--- config.mk ---
export PLATFORM = ihp-sg13g2
export DESIGN_NAME = z_tile_sequencer
export DESIGN_NICKNAME = d
export VERILOG_FILES = /design/src/rtl/z_pkg.sv /design/src/rtl/z_out_fifo.sv /design/src/rtl/z_tile_sequencer.sv
export SDC_FILE = /design/constraint.sdc
export NUM_CORES = 1
export LEC_CHECK = 0
export ABC_AREA = 0
export BUFFER_PORTS_ARGS = -buffer_cell sg13g2_buf_2
export CORE_ASPECT_RATIO = 0.7
export CORE_MARGIN = 25
export CORE_UTILIZATION = 49
export CTS_CLUSTER_SIZE = 7
export DETAILED_ROUTE_END_ITERATION = 10
export GPL_ROUTABILITY_DRIVEN = 0
export HOLD_SLACK_MARGIN = 0.08
export PLACE_DENSITY = 0.85
export SLEW_MARGIN = 5
export SYNTH_ARGS = -nofsm -noshare
export SYNTH_HDL_FRONTEND = slang
export SYNTH_SLANG_ARGS = --single-unit
--- constraint.sdc ---
create_clock -name clk -period 1.5 [get_ports clk]
set_clock_uncertainty 0.15 [all_clocks]
set_input_delay 0.075 -clock clk [delete_from_list [all_inputs] [get_ports clk]]
set_output_delay 0.075 -clock clk [all_outputs]
set_load 0.02 [all_outputs]
--- src/rtl/z_pkg.sv ---
// Shared types and constants for the z tile sequencer: sample/tag layouts and FSM states.
package z_pkg;

    localparam int Z_W       = 27;
    localparam int TILE_LOG2 = 5;

    typedef enum logic [1:0] {
        IDLE,
        RUN,
        DRAIN
    } zseq_state_e;

    typedef struct packed {
        logic [Z_W-1:0]       z;
        logic [TILE_LOG2-1:0] x;
        logic [TILE_LOG2-1:0] y;
        logic                 last;
    } zsample_t;

    typedef struct packed {
        logic [TILE_LOG2-1:0] x;
        logic [TILE_LOG2-1:0] y;
        logic                 last;
    } ztag_t;

endpackage

--- src/rtl/z_out_fifo.sv ---
// Output FIFO of z samples. The count reflects registered occupancy; push and pop may coincide.
module z_out_fifo
    import z_pkg::*;
#(
    parameter int DEPTH = 8,
    localparam int CNT_W = $clog2(DEPTH + 1)
) (
    input  logic             clk,
    input  logic             rst,
    input  logic             push,
    input  zsample_t         push_data,
    input  logic             pop,
    output zsample_t         head,
    output logic [CNT_W-1:0] count
);

    localparam int PTR_W = (DEPTH > 1) ? $clog2(DEPTH) : 1;

    zsample_t         mem_q [DEPTH];
    logic [PTR_W-1:0] wr_ptr_q, wr_ptr_d;
    logic [PTR_W-1:0] rd_ptr_q, rd_ptr_d;
    logic [CNT_W-1:0] count_q, count_d;

    function automatic logic [PTR_W-1:0] ptr_inc(input logic [PTR_W-1:0] p);
        return (p == PTR_W'(DEPTH - 1)) ? '0 : p + 1'b1;
    endfunction

    always_comb begin
        wr_ptr_d = wr_ptr_q;
        rd_ptr_d = rd_ptr_q;
        count_d  = count_q;
        if (push) wr_ptr_d = ptr_inc(wr_ptr_q);
        if (pop)  rd_ptr_d = ptr_inc(rd_ptr_q);
        if (push && !pop) begin
            count_d = count_q + 1'b1;
        end else if (pop && !push) begin
            count_d = count_q - 1'b1;
        end
    end

    always_ff @(posedge clk) begin
        if (rst) begin
            wr_ptr_q <= '0;
            rd_ptr_q <= '0;
            count_q  <= '0;
        end else begin
            wr_ptr_q <= wr_ptr_d;
            rd_ptr_q <= rd_ptr_d;
            count_q  <= count_d;
        end
    end

    always_ff @(posedge clk) begin
        if (push) mem_q[wr_ptr_q] <= push_data;
    end

    // Head is forced to zero when empty so stale storage never shows on the outputs.
    assign head  = (count_q != '0) ? mem_q[rd_ptr_q] : '0;
    assign count = count_q;

endmodule

--- src/rtl/z_tile_sequencer.sv ---
// Walks one screen tile per command through a fixed-latency z interpolator and
// buffers tagged results in a credit-managed output FIFO.
module z_tile_sequencer
    import z_pkg::*;
#(
    parameter int LAT        = 4,
    parameter int FIFO_DEPTH = 8
) (
    input  logic                 clk,
    input  logic                 rst,
    input  logic                 cmd_valid,
    output logic                 cmd_ready,
    input  logic [Z_W-1:0]       cmd_dzdx,
    input  logic [Z_W-1:0]       cmd_dzdy,
    input  logic [Z_W-1:0]       cmd_c,
    output logic [TILE_LOG2-1:0] interp_x,
    output logic [TILE_LOG2-1:0] interp_y,
    output logic [Z_W-1:0]       interp_dzdx,
    output logic [Z_W-1:0]       interp_dzdy,
    output logic [Z_W-1:0]       interp_c,
    input  logic [Z_W-1:0]       interp_z,
    output logic                 out_valid,
    input  logic                 out_ready,
    output logic [Z_W-1:0]       out_z,
    output logic [TILE_LOG2-1:0] out_x,
    output logic [TILE_LOG2-1:0] out_y,
    output logic                 out_last,
    output logic                 busy
);

    localparam int CNT_W = $clog2(FIFO_DEPTH + 1);
    localparam int INF_W = $clog2(LAT + 1);

    zseq_state_e          state_q, state_d;
    logic [TILE_LOG2-1:0] x_q, x_d, y_q, y_d;
    logic [Z_W-1:0]       dzdx_q, dzdx_d, dzdy_q, dzdy_d, c_q, c_d;
    logic [LAT-1:0]       vld_q, vld_d;
    ztag_t                tag_q [LAT];
    ztag_t                tag_d [LAT];
    logic [INF_W-1:0]     inflight_q, inflight_d;

    logic             issue, push, pop, credit, last_now;
    logic [CNT_W-1:0] fifo_count;
    zsample_t         head;

    assign last_now = (&x_q) && (&y_q);
    assign push     = vld_q[LAT-1];
    assign pop      = out_valid && out_ready;
    // A same-cycle pop already frees its slot, so it counts toward credit immediately.
    assign credit   = (int'(fifo_count) - int'(pop) + int'(inflight_q)) < FIFO_DEPTH;

    always_comb begin
        state_d   = state_q;
        x_d       = x_q;
        y_d       = y_q;
        dzdx_d    = dzdx_q;
        dzdy_d    = dzdy_q;
        c_d       = c_q;
        cmd_ready = 1'b0;
        issue     = 1'b0;
        case (state_q)
            IDLE: begin
                cmd_ready = 1'b1;
                if (cmd_valid) begin
                    dzdx_d  = cmd_dzdx;
                    dzdy_d  = cmd_dzdy;
                    c_d     = cmd_c;
                    x_d     = '0;
                    y_d     = '0;
                    state_d = RUN;
                end
            end
            RUN: begin
                if (credit) begin
                    issue = 1'b1;
                    x_d   = x_q + 1'b1;
                    if (&x_q) y_d = y_q + 1'b1;
                    if (last_now) state_d = DRAIN;
                end
            end
            DRAIN: begin
                if (inflight_q == '0) state_d = IDLE;
            end
            default: state_d = IDLE;
        endcase
    end

    always_comb begin
        vld_d[0] = issue;
        tag_d[0] = '{x: x_q, y: y_q, last: last_now};
        for (int i = 1; i < LAT; i++) begin
            vld_d[i] = vld_q[i-1];
            tag_d[i] = tag_q[i-1];
        end
        inflight_d = inflight_q + INF_W'(issue) - INF_W'(push);
    end

    always_ff @(posedge clk) begin
        if (rst) begin
            state_q    <= IDLE;
            x_q        <= '0;
            y_q        <= '0;
            dzdx_q     <= '0;
            dzdy_q     <= '0;
            c_q        <= '0;
            vld_q      <= '0;
            inflight_q <= '0;
        end else begin
            state_q    <= state_d;
            x_q        <= x_d;
            y_q        <= y_d;
            dzdx_q     <= dzdx_d;
            dzdy_q     <= dzdy_d;
            c_q        <= c_d;
            vld_q      <= vld_d;
            inflight_q <= inflight_d;
        end
    end

    always_ff @(posedge clk) begin
        tag_q <= tag_d;
    end

    // Tag pipe exit lines up with interp_z for the same sample.
    z_out_fifo #(.DEPTH(FIFO_DEPTH)) u_fifo (
        .clk       (clk),
        .rst       (rst),
        .push      (push),
        .push_data ('{z: interp_z, x: tag_q[LAT-1].x, y: tag_q[LAT-1].y, last: tag_q[LAT-1].last}),
        .pop       (pop),
        .head      (head),
        .count     (fifo_count)
    );

    assign interp_x    = x_q;
    assign interp_y    = y_q;
    assign interp_dzdx = dzdx_q;
    assign interp_dzdy = dzdy_q;
    assign interp_c    = c_q;
    assign out_valid   = (fifo_count != '0);
    assign out_z       = head.z;
    assign out_x       = head.x;
    assign out_y       = head.y;
    assign out_last    = head.last;
    assign busy        = (state_q != IDLE) || out_valid;

endmodule

* After elaboration in Yosys (flattened, before gate mapping)
Memory sizes are Yosys's and may differ from the RTL's. A register that Yosys moved wholly into a read port is not among the register bits. Index checks and enable logic that the tools add are counted.
Cells by class: bitwise gates (word level) 0, multipliers 0, divide/modulo/power cells 0, mux-type cells 23, reductions and logical operators 19, shifts and indexed selects 0, add/sub/neg operators 10, equal/unequal tests 9, order comparisons 1
Operator list (count):
- $mux W38 | 1
- $mux W5 | 4
- $pmux W5 S2 | 2
- $mux W3 | 4
- $add A5 B1 Y5 const B | 2
- $ne A2 B2 Y1 const B | 5
- $reduce_and A5 Y1 | 2
- $mux W2 | 4
- $mux W4 | 2
- $reduce_and A4 Y1 | 2
- $add A3 B1 Y3 const B | 2
- $add A5 B4 Y6 | 1
- $eq A3 B3 Y1 const B | 2
- $lt A6 B5 Y1 const B | 1
- $pmux W2 S3 | 1
- $reduce_bool A2 Y1 | 3
- $mux W1 | 5
- $sub A4 B1 Y5 | 1
- $add A4 B1 Y4 const B | 1
- $logic_and A1 B1 Y1 | 4
- $reduce_bool A4 Y1 | 1
- $sub A4 B1 Y4 const B | 1
- $add A3 B1 Y3 | 1
- $logic_not A3 Y1 | 1
- 8 further kinds | 9
Word-level totals: bits of input ports 112, register bits 154, output and inout port bits 132, word-level logic and storage cells 86, bits in writable memories 304, memories kept 1, latch bits 0, bits in read-only memories 0
Memory list:
- u_fifo.mem_q | words 8, bits a word 38, read ports 1, clocked after memory_dff 1, write ports 1, line z_out_fifo.sv:19 | zsample_t mem_q [DEPTH];

* Longest topological paths before layout
Gate-level depths: netlist of the first run.
depth in word-level cells 9, gate-level depth with buffers 11, mapped depth without buffers 7

* By module
From an unflattened synthesis of the first run, not the netlist that was laid out.
Second synthesis, totals: cell total of the unflattened synthesis 1510, area total of the unflattened synthesis 37409.5 µm²
By module, submodules not included:
- z_out_fifo | cells each 929, area an instance 26588.6 µm², instances 1, seq. area each 15529.4 µm²
- z_tile_sequencer | cells each 581, area an instance 10821.0 µm², instances 1, seq. area each 7054.4 µm²

* Least setup slack after synthesis of the first run
OpenSTA, ideal clock, no wires.
path kind register to register, start register u_fifo.count_q[1] (netlist: u_fifo.count[1]), end register inflight_q[1], period minus slack after synthesis 1546 ps, arrival time 1274 ps, path buffers 3, path slack -46 ps, setup time 122 ps, stages on the path, launching flop included 11, data required time 1228 ps, cells stage by stage dfrbpq_1 buf_16 nor2_2 and4_2 a21oi_2 a221oi_1 buf_4 nand2_2 buf_4 mux2_1 mux2_1
On the way: longest elaborated chain between the ends 9
RTL lines:
- start, declared | line z_out_fifo.sv:22 | logic [CNT_W-1:0] count_q, count_d;
- start signal, assigned | line z_out_fifo.sv:49 | count_q <= count_d;
- $reduce_bool A4 Y1 | line z_tile_sequencer.sv:140 | assign out_valid = (fifo_count != '0);
- $logic_and A1 B1 Y1 | line z_tile_sequencer.sv:48 | assign pop = out_valid && out_ready;
- $sub A4 B1 Y5 (*) | line z_tile_sequencer.sv:50 | assign credit = (int'(fifo_count) - int'(pop) + int'(inflight_q)) < FIFO_DEPTH;
- $add A5 B4 Y6 (*) | line z_tile_sequencer.sv:50
- $lt A6 B5 Y1 (*) | line z_tile_sequencer.sv:50
- $mux W1 (*) | line z_tile_sequencer.sv:74 | if (credit) begin
- $mux W1 (*) | line z_tile_sequencer.sv:61 | case (state_q)
- $add A3 B1 Y3 (*) | line z_tile_sequencer.sv:95 | inflight_d = inflight_q + INF_W'(issue) - INF_W'(push);
- $sub A3 B1 Y3 (*) | line z_tile_sequencer.sv:95
- end signal, assigned | line z_tile_sequencer.sv:116 | inflight_q <= inflight_d;
- end, declared | line z_tile_sequencer.sv:40 | logic [INF_W-1:0] inflight_q, inflight_d;
Mark *: on every way between the ends. The rest lies on a longest branch, timed or not. A chain may end at the register's enable or synchronous reset.

* Final worst setup path of the first run
start register u_fifo.count_q[2] (netlist: u_fifo.count[2]), end register y_q[0] (netlist: interp_y[0])
On the way: longest elaborated chain between the ends 7
RTL lines:
- $reduce_bool A4 Y1 | line z_tile_sequencer.sv:140
- $logic_and A1 B1 Y1 | line z_tile_sequencer.sv:48
- $sub A4 B1 Y5 (*) | line z_tile_sequencer.sv:50
- $add A5 B4 Y6 (*) | line z_tile_sequencer.sv:50
- $lt A6 B5 Y1 (*) | line z_tile_sequencer.sv:50
- $ne A2 B2 Y1 (no line) (*)
- $reduce_and A4 Y1 (no line) (*)
- end signal, assigned | line z_tile_sequencer.sv:111 | y_q <= y_d;
- end, declared | line z_tile_sequencer.sv:35 | logic [TILE_LOG2-1:0] x_q, x_d, y_q, y_d;
Marked as above.

==> run metrics, run 1 <==
status finished, violations left; failing checks fanout limit, setup timing; WL final 85500 microns; critical path buffer and inverter count 3; ant diodes 0; sequential share of the synthesized area 61.0%; startpoint types register; GRT Total Usage roughly a tenth; nets around 2600; minimum clock period 1.62 ns; Die X 379 microns; dpl ws -0.0129 ns; Clock Sinks between 400 and 500; CP max-delay cell dfrbpq_2; first-pass GRT wire length ~130000 microns; CTS tree built; largest net degree at the start of global routing 17; Root Buffer buf_16; CTS H-tree depth 4; drc violations 0; post-synthesis area per instance between 20 and 25 sq um; fillers around 2800; DRT antenna net count 0; critical-path cell list or2_1, buf_1, nand4_1, a221oi_1, a221oi_1, buf_8, buf_8, o21ai_1, nand2b_1, o21ai_1; P&R area growth vs syn 38.4%; Congestion Overflow GR 0; worst slew pin tran 0.338 ns; Synth top area share 61.0%; Critical path origin u_fifo.count[2]; CTS Buf Count between 80 and 90; P_leak 1960 nW; CTS max path bufs 3; initial antenna violation count 0; final worst slack -0.123 ns; YS warnings 1; starting density of the core between 40% and 50%; initial DRC count ~1100; number of I/O port buffers 243; Post-synth top flop dfrbpq_1; Yosys top cell by area dfrbpq_1; Pwr Density roughly 670 nW/um^2; Worst-path clk slew 0.02 ns; routed length per instance between 30 and 40 microns; Core ar. between 70000 and 80000 sq um; worst vdd ir ~0.0058 V; Via density a little over 6; CP max stage delay approximately 0.21 ns; register-to-register setup slack -0.12 ns; vias in the first global route 15900; synth top area cells dfrbpq_1 (61%), mux2_1 (15%), mux4_1 (7.8%), nand2_1 (4.2%), a21oi_1 (3.2%); DRT Pass-1 Iters 5; Final Util approximately 69%; Power, Total around 34 mW; register area about 23000 sq um; Final Max Slew Viols 0; RSZ-0062 raised after global routing yes; reg2reg start u_fifo.count[2]; Synth Register Bits approximately 460; worst hold start interp_x[4]; Crit Path Class reg2reg; max cap viols 0; most frequent cell after synthesis dfrbpq_1; period utilization 108%; mapped cell area ~37000 sq um; die height between 200 and 300 microns; share of cells above drive strength 1 about a fifth; Fmax 616 MHz; Req. time, crit path ~1.5 ns; Synth top cells by count dfrbpq_1 (461), mux2_1 (309), nand2_1 (213); CP delay by family, top compound AO/OA/AOI/OAI gates; hpwl dp 52700 microns; final hold violation count 0; # IOs ~240; hold slack roughly 0.086 ns; crit path max fanout 7; Post-Synthesis Cells 1544; crit path DAT 1.66 ns; Clk Latency, worst-skew pair ~0.32 ns; final instance area about 50000 sq um; Vias 15200; std cell rows 60; area of the multi-input gates approximately 13000 sq um; Setup violations, final 52; die footprint between 100000 and 150000 sq um; TAP cells 0; synth unique cells 35; Worst Hold Class reg2reg; Slew headroom just under 90%; Post-DP Area ~43000 sq um; max-fanout violation count 1; critical path capture point type register
==> path summary, 6_finish.rpt <==
kind | to | cells after the start
worst min-delay path | tag_d[32] | 0
worst min register to register | tag_d[32] | 0
worst max-delay path | interp_y[0] | 10
worst max register to register | interp_y[0] | 10
==> final cells by class <==
type	count	share of cell area [%]
sequential	461	44.1
multi-input combinational	900	25.6
timing repair buffer	586	15.1
clock buffer	100	8.63
tie	461	6.53
inverter	10	0.117
clock inverter	1	0.0106
==> cell families after synthesis <==
| kind of cell | count (synthesis) | share of synthesized area, % |
|---|---|---|
| mux | 385 | 23.0 |
| buf+inv | 182 | 4.20 |
| other cells | 1 | 0.0196 |
| simple gates | 351 | 7.56 |
| xor+xnor | 11 | 0.431 |
| compound gates | 153 | 3.85 |
| flops | 461 | 61.0 |
==> worst reg2reg max path: stages (launching register included) <==
cell and delay [ns]:
dfrbpq_2 0.21, or2_1 0.11, buf_1 0.08, nand4_1 0.14, a221oi_1 0.18, a221oi_1 0.09, buf_8 0.12, buf_8 0.08
o21ai_1 0.11, nand2b_1 0.13, o21ai_1 0.10
==> layout by cell type (no fill, tap or decap), drive strengths merged <==
| cell | n |
|---|---|
| buf | 541 |
| tiehi | 461 |
| dfrbpq | 461 |
| mux2 | 309 |
| nand2 | 214 |
| dlygate4sd3 | 145 |
| a21oi | 132 |
| mux4 | 76 |
| nand2b | 51 |
| nor2 | 38 |
| o21ai | 14 |
| nand3 | 12 |
| inv | 11 |
| nor2b | 10 |
| nand4 | 8 |
| xnor2 | 6 |
| xor2 | 5 |
| nand3b | 4 |
| and2 | 4 |
| a221oi | 3 |
| nor3 | 3 |
| or2 | 2 |
| and3 | 2 |
| a21o | 2 |
| a22oi | 2 |
| or4 | 2 |
| and4 | 1 |
==> stage by stage <==
step,instances,TNS (ns)
5_1_grt,2519,-8.69
3_5_place_dp,2253,-0.0430
4_1_cts,2510,-0.798
6_report,2519,-2.62
2_1_floorplan,2004,-0.0620
3_3_place_gp,2253,0
==> registers in the layout, indices dropped and copies added (netlist names), named ones only <==
| register | count |
|---|---|
| u_fifo.mem_q | 304 |
| tag_d | 33 |
| interp_c | 27 |
| interp_dzdx | 27 |
| interp_dzdy | 27 |
| tag_q | 11 |
| interp_x | 5 |
| interp_y | 5 |
| u_fifo.count | 4 |
| vld_q | 4 |
| inflight_q | 3 |
| u_fifo.rd_ptr_q | 3 |
| u_fifo.wr_ptr_q | 3 |
| state_q | 2 |
==> report_power, final <==
part / internal [mW] / switching [mW] / total, mW
Sequential: 17.1 / 0.181 / 17.3
Clock: 9.39 / 4.16 / 13.6
Combinational: 1.89 / 1.68 / 3.57
==> routing by layer <==
metal | share of wire, % | track usage (%) | vias to the layer above | wire, microns
Metal1 | - | - | 7280 | -
Metal2 | 56 | 27.5 | 7337 | 47800
Metal3 | 39 | 14.4 | 608 | 33000
Metal4 | 5.5 | 0.718 | 3 | 4720
Metal5 | 0.021 | 0 | - | 18
==> what timing repair did <==
action                                  4_1_cts  5_1_grt
hold endpoints to repair                    348        0
pin swaps                                    25       14
resized for setup                           128       38
endpoints found under the setup margin       48      114
setup buffers                                11        9
hold buffers                                145        0
Power figures use the tool's default switching activity.
==> inputs of run 2 (changes only) <==
==> constraint.sdc (replaced) <==
create_clock -name clk -period 1.35 [get_ports clk]
set_clock_uncertainty 0.15 [all_clocks]
set_input_delay 0.0675 -clock clk [delete_from_list [all_inputs] [get_ports clk]]
set_output_delay 0.0675 -clock clk [all_outputs]
set_load 0.02 [all_outputs]
==> run metrics, run 2 (synthesized netlist as in run 1, its figures left out) <==
die footprint 106000 sq um (unchanged); initial DRC count 847 (-26%); Core ar. 74400 sq um (unchanged); register name with the most flops u_fifo.mem_q; drc violations 0 (unchanged); startpoint types register; CTS H-tree depth 4 (unchanged); nets 2648 (+1.3%); minimum clock period 1.63 ns (+0.00634 ns); Pwr Density 743 nW/um^2 (+11%); crit path DAT 1.65 ns (about the same); # IOs 244 (unchanged); Power, Total 38.3 mW (+11%); Metal3 WL 32100 microns (-2.6%); GRT Total Usage 9.74% (-0.52 points); fillers 2815 (-0.21%); worst hold start interp_x[4]; final worst slack -0.280 ns (-0.156 ns); reg2reg start u_fifo.count[1]; Via density 5.80 (-4.0%); Worst Hold End tag_d[32]; std cell rows 60 (unchanged); ant diodes 0 (unchanged); crit path max fanout 6 (-1); Root Buffer buf_16; Congestion Overflow GR 0 (unchanged); Crit Path Class reg2reg; share of cells above drive strength 1 21.0% (+0.88 points); die height 280 microns (unchanged); final hold violation count 0 (unchanged); register-to-register setup slack -0.28 ns (-0.16 ns); CTS tree built; Final Max Slew Viols 0 (unchanged); CTS Buf Count 83 (unchanged); Die X 379 microns (unchanged); Largest register FFs 304 (unchanged); routed length per instance 32.0 microns (-5.7%); WL final 81800 microns (-4.4%); first-pass GRT wire length 120000 microns (-4.6%); number of I/O port buffers 243 (unchanged); Clk Latency, worst-skew pair 0.31 ns (about the same); DRT antenna net count 0 (unchanged); worst reg2reg endpoint interp_y[0]; CTS max path bufs 3 (unchanged); Setup violations, final 63 (+21%); TAP cells 0 (unchanged); Metal2 wire length 46200 microns (-3.5%); largest net degree at the start of global routing 17 (unchanged); max cap viols 0 (unchanged); DRT Pass-1 Iters 5 (unchanged); failing checks fanout limit, setup timing; Clock Sinks 461 (unchanged); critical path capture point type register; reg2reg path depth 10 (unchanged); most common cell after layout, fill and taps aside tiehi; DR WL Metal4 3480 microns (-26%); Hold Path Depth 0 (unchanged); Fmax 614 MHz (-0.39%); period utilization 121% (+12 points); Vias 14800 (-2.8%); P&R area growth vs syn 39.3%; Placed Cells 2275 (+0.98%); vias in the first global route 15600 (-1.5%); hpwl dp 53300 microns (+1.1%); RSZ-0062 raised after global routing yes; status finished, violations left; Slew headroom 89.8% (+3.3 points); worst vdd ir 0.0232 V (+300%); Worst Hold Class reg2reg; starting density of the core 49.8% (unchanged); P_leak 1950 nW (-0.83%); most frequent cells in the layout tiehi (461), dfrbpq_1 (450), mux2_1 (309), buf_2 (251), nand2_1 (208); worst slew pin tran 0.255 ns (-0.0823 ns); Worst-path clk slew 0.02 ns (about the same); max-fanout violation count 1 (unchanged); initial antenna violation count 0 (unchanged); Req. time, crit path 1.37 ns (-0.17 ns); Post-Layout Cell Count 2552 (+1.3%)
-- run 2: how the worst max path moves through the flow --
stage          depth (start not counted)       startpoint  slack (ns)             to
2_1_floorplan                         10  u_fifo.count[1]       -0.18  inflight_q[1]
3_3_place_gp                           9  u_fifo.count[2]       -0.20    interp_y[4]
3_5_place_dp                           8  u_fifo.count[2]       -0.26    interp_y[3]
4_1_cts                                8  u_fifo.count[3]       -0.24       out_y[3]
5_1_grt                               10  u_fifo.count[1]       -0.36    interp_y[0]
6_report                              10  u_fifo.count[1]       -0.28    interp_y[0]
-- run 2: critical path, cell delays in order, from the launching register on --
cell and delay [ns]:
dfrbpq_2 0.20, nor2_2 0.10, buf_2 0.12, nand2_2 0.07, a221oi_1 0.17, a221oi_1 0.07
buf_2 0.11, buf_8 0.09, o21ai_1 0.14, nand2b_1 0.12, o21ai_1 0.14
-- run 2: layer usage --
metal   track usage (%)  share of wire, %  vias up
Metal3             14.1                39      473
Metal2             25.8                56     6991
Metal5                0                 0        -
Metal4            0.424               4.3        0
Metal1                -                 -     7341
-- run 2: metrics by stage --
step	util (%)	instance area, sq um	setup slack [ns]	hold WS (ns)	setup TNS [ns]
global route	69.4	51600	-0.355	0.0958	-17.17
finish	69.4	51600	-0.280	0.0944	-11.88
global placement	58.2	43200	-0.197	0.0345	-2.46
floorplan	-	40400	-0.181	0.0233	-0.860
CTS	68.8	51100	-0.240	0.0852	-10.73
detailed placement	58.2	43200	-0.259	0.0342	-4.92
-- run 2: layout make-up --
type	count	area, sq um	area share [%]
Tie cell	461	3350	6.49
Inverter	10	56.2	0.109
Clock inverter	1	5.44	0.0106
Multi-Input combinational cell	900	13200	25.5
Clock buffer	100	4420	8.57
Sequential cell	461	22600	43.8
Timing Repair Buffer	619	7980	15.5
-- run 2: power breakdown --
part / switching [mW] / internal (mW) / total (mW)
clock: 4.54 / 10.4 / 15.0
combinational: 1.86 / 2.22 / 4.08
sequential: 0.195 / 19.0 / 19.2
total: 6.60 / 31.7 / 38.3
-- run 2: repair_timing --
item                                    CTS  global route
endpoints found under the setup margin   94           159
hold buffers                            146             0
pin swaps                                10            18
endpoints found under the hold margin   353             0
gates resized for setup                 118            48
setup buffers                            18            14
==> inputs of run 3 (changes only) <==
--- a/config.mk
+++ b/config.mk
@@ -15,6 +15,7 @@
 export GPL_ROUTABILITY_DRIVEN = 0
 export HOLD_SLACK_MARGIN = 0.08
 export PLACE_DENSITY = 0.85
+export SETUP_SLACK_MARGIN = 0.15
 export SLEW_MARGIN = 5
 export SYNTH_ARGS = -nofsm -noshare
 export SYNTH_HDL_FRONTEND = slang
==> run metrics, run 3 (synthesized netlist as in run 1, its figures left out) <==
critical path capture point type register; Clk Latency, worst-skew pair 0.33 ns (+0.02 ns); Fmax 604 MHz (-1.5%); # IOs 244 (unchanged); Congestion Overflow GR 0 (unchanged); hpwl dp 53800 microns (+0.98%); reg2reg start u_fifo.count[3]; vias in the first global route 16100 (+2.7%); worst hold start vld_q[1]; die height 280 microns (unchanged); nets 2682 (+1.3%); initial DRC count 1314 (+55%); Vias 16100 (+8.5%); crit path DAT 1.70 ns (+0.05 ns); most common cell after layout, fill and taps aside tiehi; worst slew pin tran 0.244 ns (-0.0113 ns); critical path buffer and inverter count 3 (unchanged); status finished, violations left; final hold violation count 0 (unchanged); Crit Path Class reg2reg; initial antenna violation count 0 (unchanged); fillers 2604 (-7.5%); Critical path origin u_fifo.count[3]; Slew headroom 90.3% (+0.45 points); CP max-delay cell a221oi_1; CP delay by family, top compound AO/OA/AOI/OAI gates; share of cells above drive strength 1 23.1% (+2.1 points); number of I/O port buffers 243 (unchanged); Pwr Density 731 nW/um^2 (-1.6%); CTS tree built; std cell rows 60 (unchanged); setup_tns -9.21 ns (+2.68 ns); worst vdd ir 0.0126 V (-46%); DRT Pass-1 Iters 5 (unchanged); CTS max path bufs 3 (unchanged); Req. time, crit path 1.39 ns (+0.02 ns); register name with the most flops u_fifo.mem_q; Core ar. 74400 sq um (unchanged); max cap viols 0 (unchanged); CTS Buf Count 83 (unchanged); TAP cells 0 (unchanged); die footprint 106000 sq um (unchanged); period utilization 123% (+1.9 points); drc violations 0 (unchanged); critical-path cell list or2_1, buf_1, nand4_1, a221oi_1, a221oi_1, buf_4, buf_2, a21o_1, mux2_1, nor2_1; Worst-path clk slew 0.03 ns (about the same); largest net degree at the start of global routing 17 (unchanged); CP max stage delay 0.22 ns (+0.02 ns); GRT Total Usage 10.4% (+0.64 points); max-fanout violation count 1 (unchanged); CTS H-tree depth 4 (unchanged); WL final 94500 microns (+16%); Die X 379 microns (unchanged); DRT antenna net count 0 (unchanged); register-to-register setup slack -0.31 ns (-0.03 ns); Worst Hold Class reg2reg; ant diodes 0 (unchanged); Root Buffer buf_16; starting density of the core 49.8% (unchanged); first-pass GRT wire length 127000 microns (+5.6%); minimum clock period 1.66 ns (+0.0255 ns); most frequent cells in the layout tiehi (461), dfrbpq_1 (449), mux2_1 (309), buf_2 (247), nand2_1 (190); Final Max Slew Viols 0 (unchanged); startpoint types register; routed length per instance 36.6 microns (+14%); crit path max fanout 6 (unchanged); Setup violations, final 56 (-11%); Largest register FFs 304 (unchanged); P&R area growth vs syn 43.2%; RSZ-0062 raised after global routing yes; final worst slack -0.305 ns (-0.0255 ns); failing checks fanout limit, setup timing; hold slack 0.113 ns (+0.0185 ns); Clock Sinks 461 (unchanged); P_leak 1920 nW (-1.4%); Most common cell on crit path a221oi_1; Via density 6.21 (+7.1%)
==> run 3: layer usage <==
metal | global-route usage [%] | wire length, microns | vias up
Metal5 | 0 | 1 | -
Metal4 | 1.25 | 6980 | 2
Metal3 | 14.1 | 34000 | 805
Metal2 | 27.8 | 53500 | 7845
Metal1 | - | - | 7416
==> run 3: path summary, 6_finish.rpt <==
path                            depth (start not counted)           to
worst max register to register                         10  interp_x[0]
worst min-delay path                                    1     vld_q[2]
worst min register to register                          1     vld_q[2]
worst max-delay path                                   10  interp_x[0]
==> run 3: timing repair <==
item,in CTS,in global routing
resized for setup,173,118
pin swaps,33,25
setup buffers,18,36
hold buffers,145,0
endpoints found under the hold margin,347,0
endpoints found under the setup margin,314,359
==> run 3: area by class of cell <==
cell class / instances / area (sq um) / area share, %
sequential: 461 / 22600 / 42.6
multi-input combinational: 900 / 13300 / 25.0
timing repair buffer: 653 / 9320 / 17.6
clock buffer: 100 / 4420 / 8.34
tie: 461 / 3350 / 6.31
inverter: 10 / 59.9 / 0.113
clock inverter: 1 / 5.44 / 0.0103
==> run 3: metrics by stage <==
stage / area [sq um] / cells / util, % / total power [mW] / setup slack [ns]
6_report: 53000 / 2586 / 71.3 / 38.7 / -0.305
5_1_grt: 53000 / 2586 / 71.3 / 39.5 / -0.408
4_1_cts: 51800 / 2550 / 69.7 / 38.1 / -0.183
3_5_place_dp: 43600 / 2286 / 58.6 / 22.2 / -0.229
3_3_place_gp: 43600 / 2285 / 58.6 / 22.1 / -0.159
2_1_floorplan: 40600 / 2004 / - / 21.0 / -0.181
==> run 3: worst register-to-register path, stage by stage, from the launching register on <==
cell      delay [ns]
dfrbpq_2        0.20
or2_1           0.11
buf_1           0.08
nand4_1         0.15
a221oi_1        0.22
a221oi_1        0.10
buf_4           0.13
buf_2           0.10
a21o_1          0.13
mux2_1          0.12
nor2_1          0.05
==> run 3: where the power goes <==
| part | internal (mW) | switching, mW |
|---|---|---|
| logic | 2.28 | 1.97 |
| clock network | 10.4 | 4.79 |
| registers | 19.0 | 0.214 |
